### config.mk
export PLATFORM = asap7
export DESIGN_NAME = uart_rx_flat
export DESIGN_NICKNAME = d
export VERILOG_FILES = /design/src/rtl/uart_rx_if.sv /design/src/rtl/uart_rx.sv /design/src/flat_wrapper.sv
export SDC_FILE = /design/constraint.sdc
export NUM_CORES = 1
export LEC_CHECK = 0
export BUFFER_PORTS_ARGS = -buffer_cell BUFx2_ASAP7_75t_R
export CORE_UTILIZATION = 60
export CORNER = TC
export CTS_BUF_LIST = BUFx2_ASAP7_75t_R
export CTS_CLUSTER_DIAMETER = 40
export CTS_CLUSTER_SIZE = 12
export DETAILED_ROUTE_END_ITERATION = 8
export PLACE_DENSITY = 0.79
export SLEW_MARGIN = 10
export SYNTH_ARGS = -nofsm -noshare
export SYNTH_HDL_FRONTEND = slang
export SYNTH_SLANG_ARGS = --single-unit
### constraint.sdc
# times in ps, capacitances in fF
create_clock -name clk -period 435 [get_ports clk]
set_input_delay 43.5 -clock clk [delete_from_list [all_inputs] [get_ports clk]]
set_output_delay 43.5 -clock clk [all_outputs]
set_load 5 [all_outputs]
### src/rtl/uart_rx_if.sv
// rtl/uart_rx_if.sv - serial line in, received byte and status out
interface uart_rx_if;
    logic       rx;
    logic [7:0] data;
    logic       done;
    logic       busy;
    logic       ferr;

    modport master (input rx, output data, done, busy, ferr);
    modport slave  (output rx, input data, done, busy, ferr);
endinterface

### src/rtl/uart_rx.sv
// rtl/uart_rx.sv - 8N1 UART receiver with mid-bit sampling and framing-error flag
module uart_rx #(
    parameter int          width = 16,
    parameter int unsigned div   = 10417
) (
    input  logic      clk,
    input  logic      arst,
    uart_rx_if.master bus
);
    typedef enum logic [1:0] {IDLE, START, DATA, STOP} state_t;

    localparam logic [width-1:0] half_last = width'((div >> 1) - 1);
    localparam logic [width-1:0] bit_last  = width'(div - 1);

    state_t           state, state_next;
    logic [width-1:0] cnt, cnt_next;
    logic [2:0]       bitn, bitn_next;
    logic [7:0]       sh, sh_next;
    logic [7:0]       data_next;
    logic             ferr_next, done_next;
    logic             rx_m, rx_s, rx_d;

    always_ff @(posedge clk or posedge arst) begin
        if (arst) begin
            rx_m     <= 1'b1;
            rx_s     <= 1'b1;
            rx_d     <= 1'b1;
            state    <= IDLE;
            cnt      <= '0;
            bitn     <= '0;
            sh       <= '0;
            bus.data <= '0;
            bus.ferr <= 1'b0;
            bus.done <= 1'b0;
            bus.busy <= 1'b0;
        end else begin
            rx_m     <= bus.rx;
            rx_s     <= rx_m;
            rx_d     <= rx_s;
            state    <= state_next;
            cnt      <= cnt_next;
            bitn     <= bitn_next;
            sh       <= sh_next;
            bus.data <= data_next;
            bus.ferr <= ferr_next;
            bus.done <= done_next;
            bus.busy <= (state_next != IDLE);
        end
    end

    always_comb begin
        state_next = state;
        cnt_next   = cnt + width'(1);
        bitn_next  = bitn;
        sh_next    = sh;
        data_next  = bus.data;
        ferr_next  = bus.ferr;
        done_next  = 1'b0;
        case (state)
            IDLE: begin
                cnt_next = '0;
                // Edge, not level: a line stuck low must not retrigger.
                if (rx_d && !rx_s) state_next = START;
            end
            START: begin
                if (cnt == half_last) begin
                    cnt_next = '0;
                    if (rx_s) begin
                        state_next = IDLE;
                    end else begin
                        state_next = DATA;
                        bitn_next  = '0;
                    end
                end
            end
            DATA: begin
                if (cnt == bit_last) begin
                    cnt_next = '0;
                    sh_next  = {rx_s, sh[7:1]};
                    if (bitn == 3'd7) state_next = STOP;
                    else              bitn_next  = bitn + 3'd1;
                end
            end
            STOP: begin
                if (cnt == bit_last) begin
                    // Leaving at mid-stop-bit lets a back-to-back start edge be seen.
                    cnt_next   = '0;
                    data_next  = sh;
                    ferr_next  = ~rx_s;
                    done_next  = 1'b1;
                    state_next = IDLE;
                end
            end
            default: begin
                state_next = IDLE;
                cnt_next   = '0;
            end
        endcase
    end
endmodule

### src/flat_wrapper.sv
// flat-port wrapper written by rule: the top's interface ports become plain ports
module uart_rx_flat 
#(
    parameter int          width = 16,
    parameter int unsigned div   = 10417
)
  (clk, arst, bus_rx, bus_data, bus_done, bus_busy, bus_ferr);
  uart_rx_if bus_i ();
  input  logic clk;
  input  logic arst;
  input wire logic [$bits(bus_i.rx)-1:0] bus_rx;
  output wire logic [$bits(bus_i.data)-1:0] bus_data;
  output wire logic [$bits(bus_i.done)-1:0] bus_done;
  output wire logic [$bits(bus_i.busy)-1:0] bus_busy;
  output wire logic [$bits(bus_i.ferr)-1:0] bus_ferr;
  assign bus_i.rx = bus_rx;
  assign bus_data = bus_i.data;
  assign bus_done = bus_i.done;
  assign bus_busy = bus_i.busy;
  assign bus_ferr = bus_i.ferr;
  uart_rx #(.width(width), .div(div)) u_core (.clk(clk), .arst(arst), .bus(bus_i));
endmodule
==> impl_metrics.tcl, run 1 <==
set metrics [dict create \
    outcome "completed" \
    rows 26 \
    fp.dieW_um 9.194 \
    ant_nets 0 \
    cpMaxStageDelayCell "DFFASRHQNx1" \
    gp_congestion 0.5119 \
    grt_pass1_vias 1805 \
    numCtsBuffers 5 \
    clkSlewWorstSetupHoldPaths_ps 39 \
    dr.pass1.iters 2 \
    synth_top_area_frac 0.5249 \
    setup_viol 0 \
    cp_max_fo 14 \
    synth_area_leaders "DFFASRHQNx1 52%, AOI21x1 6.4%, AND2x2 5.6%, AND3x1 4.5%, INVx1 4.4%" \
    synth.most_common_cell "DFFASRHQNx1" \
    synthCells 209 \
    grt_setup_unrepaired "false" \
    crit_top_cell "AND5x1" \
    path_cells "AND5x1 -> AND5x1 -> AND3x1 -> OAI21x1 -> OA211x2" \
    dieArea_um2 84.53 \
    vias 2012 \
    p_leak_nw 24.38 \
    r2r-start "u_core.cnt[8]" \
    syn_avg_cell_area_um2 0.1486 \
    htreeDepth 2 \
    ys_types 28 \
    grtUsageTotal 0.07337 \
    design.core.area_um2 50.04 \
    required_ps 486 \
    grt_remaining_overflow 0 \
    regArea_um2 16.30 \
    syn_area_um2 31.06 \
    crit_arrival_ps 399 \
    yosysWarnings 1 \
    postCtsSetupBuffers 0 \
    cap_viol_max_count 0 \
    wl_per_cell_um 1.502 \
    clock.fmax_ghz 2.877 \
    drc 0 \
    cp_num_buf_inv 0 \
    viasPerCell 6.307 \
    ir_worst_vdd_mv 1.637 \
    drive_above_1_share 0.2247 \
    synthArstFlopShare 1.000 \
    netlist_top_cells_count "43 x DFFASRHQNx1, 31 x INVx1, 20 x AND2x2" \
    fin_skew_ps 5.681 \
    slew_viol_final 0 \
    routed_wl_um 479 \
    p_per_area_mw_per_mm2 5276 \
    synth_flop_cell "DFFASRHQNx1" \
    reg2regPathDepth 5 \
    final_area_um2 35.47 \
    end_kind "flip-flop" \
    routed-wl-m4_um 39 \
    cts_root_buf "BUFx2" \
    dpl_cell_area_um2 34.77 \
    relSlewSlack 0.5891 \
    cp.depth 5 \
    dp_hpwl_um 366.5 \
    ios 14 \
    ys_seq_area_frac 0.5249 \
    hold_viol_final 0 \
    antenna_cells 0 \
    port_buffers 13 \
    cts_buffer_depth 2 \
    fillers 264 \
    fin_nets 269 \
    dr_wl_m3_um 255 \
    hold_path_class "in -> async" \
    synth_largest_area_cell "DFFASRHQNx1" \
    synth-seq-cells 43 \
    fp.dieH_um 9.194 \
    r2r_slack_ps 87 \
    wl_m2_um 174 \
    drtIter0Drc 50 \
    tritoncts "done" \
    worstMarginPinSlew_ps 131.5 \
    grt_pass1_wl_um 815 \
    multi_input_area_um2 12.60 \
    finalSetupTns_ps 0 \
    path_class "reg -> reg" \
    start_util 0.6206 \
    clkSinkCount 43 \
    finalCritPeriodShare 0.7991 \
    grt_max_degree 18 \
    slowest_delay_ps 83 \
    worstSkewPairLatency_ps 55 \
    area_growth_pct 14.23 \
    crit_family "simple AND/OR/NAND/NOR gates" \
    start_kind "flip-flop" \
    period_minus_slack_ps 347.6 \
    r2r_end "u_core.cnt[5]" \
]
cells in the final DEF, fill, tap and decap left out:
cell / Yosys / layout
AND2x4: 1 / 1
DFFASRHQNx1: 43 / 43
INVx1: 31 / 31
BUFx3: 2 / 2
AND2x2: 20 / 20
OR2x2: 6 / 6
NAND2x1: 15 / 15
AO32x1: 1 / 1
AND4x1: 3 / 3
INVx2: 0 / 2
NAND3x1: 1 / 1
NOR3x1: 2 / 2
AND3x1: 16 / 16
AND5x1: 6 / 6
OAI21x1: 3 / 3
AO21x1: 4 / 4
NOR2x1: 3 / 3
AOI21x1: 17 / 17
OR4x1: 5 / 5
BUFx2: 6 / 20
TIEHIx1: 1 / 43
XNOR2x2: 1 / 1
INVx3: 0 / 1
OR3x1: 9 / 9
OA21x2: 4 / 4
XOR2x2: 2 / 2
AOI22x1: 1 / 1
OR5x1: 4 / 4
OA211x2: 1 / 1
area by class of cell:
cell class,count,area share
Inverter,31,0.03822
Multi-Input combinational cell,125,0.3551
Sequential cell,43,0.4595
Clock inverter,3,0.005343
Timing Repair Buffer,17,0.03576
Clock buffer,5,0.01028
Tie cell,43,0.05302
Tap cell,52,0.04275
power breakdown:
group          switching, W  internal [W]   total, W
Sequential        0.0000132     0.0000834  0.0000966
Combinational     0.0000202     0.0000190  0.0000392
Clock             0.0000375     0.0000139  0.0000514
registers in the layout, indices dropped and copies added (netlist names):
name / count
u_core.bitn: 3
u_core.bus.busy: 1
u_core.bus.data: 8
u_core.bus.done: 1
u_core.bus.ferr: 1
u_core.cnt: 16
u_core.rx_d: 1
u_core.rx_m: 1
u_core.rx_s: 1
u_core.sh: 8
u_core.state: 2
cells by family (layout without fill, tap and decap cells):
| logic type | count (synthesis) | after routing | synth area share |
|---|---|---|---|
| DFF | 43 | 43 | 0.5249 |
| and+or+nand+nor | 91 | 91 | 0.2784 |
| AOI/OAI and AO/OA | 31 | 31 | 0.1117 |
| buffers and inverters | 40 | 56 | 0.06808 |
| xor gates and xnor gates | 3 | 3 | 0.01549 |
| other | 1 | 43 | 0.001408 |
worst reg2reg max path, stage delays in order, from the launching register on:
cell and delay (ps):
DFFASRHQNx1 83, AND5x1 50, AND5x1 48, AND3x1 56, OAI21x1 49, OA211x2 59
layer usage:
metal | GRT usage | vias to the layer above | part of all wire
M7 | 0 | - | 0
M6 | 0 | 0 | 0
M5 | 0.02086 | 0 | 0.021
M4 | 0.01902 | 13 | 0.081
M3 | 0.1531 | 114 | 0.53
M2 | 0.1650 | 1120 | 0.36
M1 | - | 765 | -
how the worst max path moves through the flow:
stage / from / end / slack [ps]
final: u_core.cnt[8] / u_core.cnt[5] / 87
after global routing: u_core.cnt[3] / u_core.cnt[5] / 82
after CTS: u_core.cnt[8] / u_core.cnt[5] / 91
after detailed placement: u_core.cnt[8] / u_core.cnt[5] / 96
after global placement: u_core.cnt[8] / u_core.cnt[5] / 100
after floorplan: u_core.cnt[1] / u_core.cnt[15] / 113
through the flow:
step	hold WS [ps]	power, W	cells	setup slack (ps)	utilization
floorplan	33.12	0.0001365	251	113.3	-
global placement	46.63	0.0001372	309	99.90	0.6949
detailed placement	48.52	0.0001376	309	95.55	0.6949
CTS	9.982	0.0001875	319	91.01	0.7089
global route	9.533	0.0001933	319	81.61	0.7089
finish	10.61	0.0001872	319	87.41	0.7089
timing repair:
| action | CTS | global route |
|---|---|---|
| hold endpoints to repair | 1 | 0 |
| hold buffers | 2 | 0 |
| resized for setup | 0 | 0 |
No activity file was read; power rests on OpenSTA's default activity.
==> inputs of run 2 (changes only) <==
- clock period: 435 -> 355 ps (I/O delays scaled with it)
==> impl_metrics.tcl, run 2 (synthesized netlist as in run 1, its figures left out) <==
set metrics [dict create \
    outcome "completed" \
    cp_max_fo 5 \
    grt_max_degree 20 \
    routed_wl_um 488 \
    dr_wl_m3_um 255 \
    start_kind "flip-flop" \
    worstMarginPinSlew_ps 175.0 \
    drtIter0Drc 23 \
    ir_worst_vdd_mv 1.698 \
    drive_above_1_share 0.2473 \
    hold_viol_final 0 \
    finalCritPeriodShare 0.9064 \
    grt_pass1_vias 1859 \
    fin_skew_ps 6.156 \
    hold_path_class "in -> reg" \
    cts_root_buf "BUFx2" \
    ctsHoldBuffers 2 \
    area_growth_pct 16.67 \
    finalSetupTns_ps 0 \
    grt_remaining_overflow 0 \
    rows 26 \
    worstSkewPairLatency_ps 55 \
    fp.dieH_um 9.194 \
    vias 2037 \
    fin_nets 277 \
    grtUsageTotal 0.07559 \
    numCtsBuffers 5 \
    p_per_area_mw_per_mm2 6532 \
    top_regs "u_core.cnt (16), u_core.bus.data (8), u_core.sh (8)" \
    htreeDepth 2 \
    port_buffers 13 \
    ctsResizeCount 0 \
    path_class "reg -> reg" \
    required_ps 395 \
    fp.dieW_um 9.194 \
    dp.cells 317 \
    dr.pass1.iters 2 \
    clkSlewWorstSetupHoldPaths_ps 37 \
    dp_hpwl_um 377.2 \
    period_minus_slack_ps 321.8 \
    largest_reg_flops 16 \
    cap_viol_max_count 0 \
    design.core.area_um2 50.04 \
    wl_m2_um 185 \
    multi_input_area_um2 12.60 \
    wl_per_cell_um 1.492 \
    tritoncts "done" \
    viasPerCell 6.229 \
    antenna_cells 0 \
    crit_arrival_ps 362 \
    start_util 0.6206 \
    relSlewSlack 0.4530 \
    fillers 257 \
    drc 0 \
    ios 14 \
    grt_pass1_wl_um 844 \
    layout_common_cells "43 x DFFASRHQNx1, 43 x TIEHIx1, 31 x INVx1, 20 x AND2x2, 20 x BUFx2" \
    routed-wl-m4_um 37 \
    regArea_um2 16.30 \
    setup_viol 0 \
    fin_cells 327 \
    cts_buffer_depth 2 \
    p_leak_nw 25.93 \
    top_register "u_core.cnt" \
    gp_congestion 0.5057 \
    clock.fmax_ghz 3.108 \
    dieArea_um2 84.53 \
    clkSinkCount 43 \
    ant_nets 0 \
    postCtsSetupBuffers 0 \
    slew_viol_final 0 \
    grt_setup_unrepaired "false" \
    end_kind "flip-flop" \
]
## run 2: path summary, 6_finish.rpt
check	from	end	slack [ps]	depth (start not counted)
min	bus_rx	u_core.rx_m	9	3
max in group asynchronous	arst	u_core.sh[7]	250	3
max	u_core.cnt[2]	u_core.cnt[15]	33	5
min in group asynchronous	arst	u_core.bus.data[2]	14	2
min reg2reg	u_core.rx_m	u_core.rx_s	44	1
max reg2reg	u_core.cnt[2]	u_core.cnt[15]	33	5
## run 2: final cells by class
type / instances / share of cell area
Multi-Input combinational cell: 125 / 0.3477
Clock inverter: 3 / 0.005231
Clock buffer: 5 / 0.01006
Inverter: 31 / 0.03742
Sequential cell: 43 / 0.4499
Tap cell: 52 / 0.04185
Tie cell: 43 / 0.05191
Timing Repair Buffer: 25 / 0.05594
## run 2: worst max-delay path, stage by stage, from the launching register on
cell	delay [ps]
DFFASRHQNx1	83
OR5x1	57
OR4x1	54
OR5x1	57
XOR2x2	38
AND2x4	18
## run 2: where the power goes
group          internal (W)  switching [W]  leakage [nW]  total (W)
logic             0.0000279      0.0000324          19.0  0.0000604
registers          0.000102      0.0000110          6.39   0.000113
clock network     0.0000171      0.0000462         0.520  0.0000632
total              0.000147      0.0000896          25.9   0.000237
## run 2: routing by layer
layer | share of wire | global-route usage | up-vias
M1 | - | - | 781
M2 | 0.38 | 0.1697 | 1127
M3 | 0.52 | 0.1600 | 114
M4 | 0.076 | 0.01712 | 15
M5 | 0.020 | 0.02136 | 0
M6 | 0 | 0 | 0
M7 | 0 | 0 | -
## run 2: through the flow
stage                     instance area, µm²  setup slack, ps  utilization  total power, W  hold slack [ps]
after floorplan                        32.89            33.34            -       0.0001673            25.12
final                                  36.23            33.22       0.7241       0.0002367            9.313
after detailed placement               35.53            41.77       0.7101       0.0001755            40.97
after global placement                 35.53            47.92       0.7101       0.0001746            40.90
after global routing                   36.23            28.37       0.7241       0.0002435            4.969
after CTS                              36.23            35.00       0.7241       0.0002362            8.116
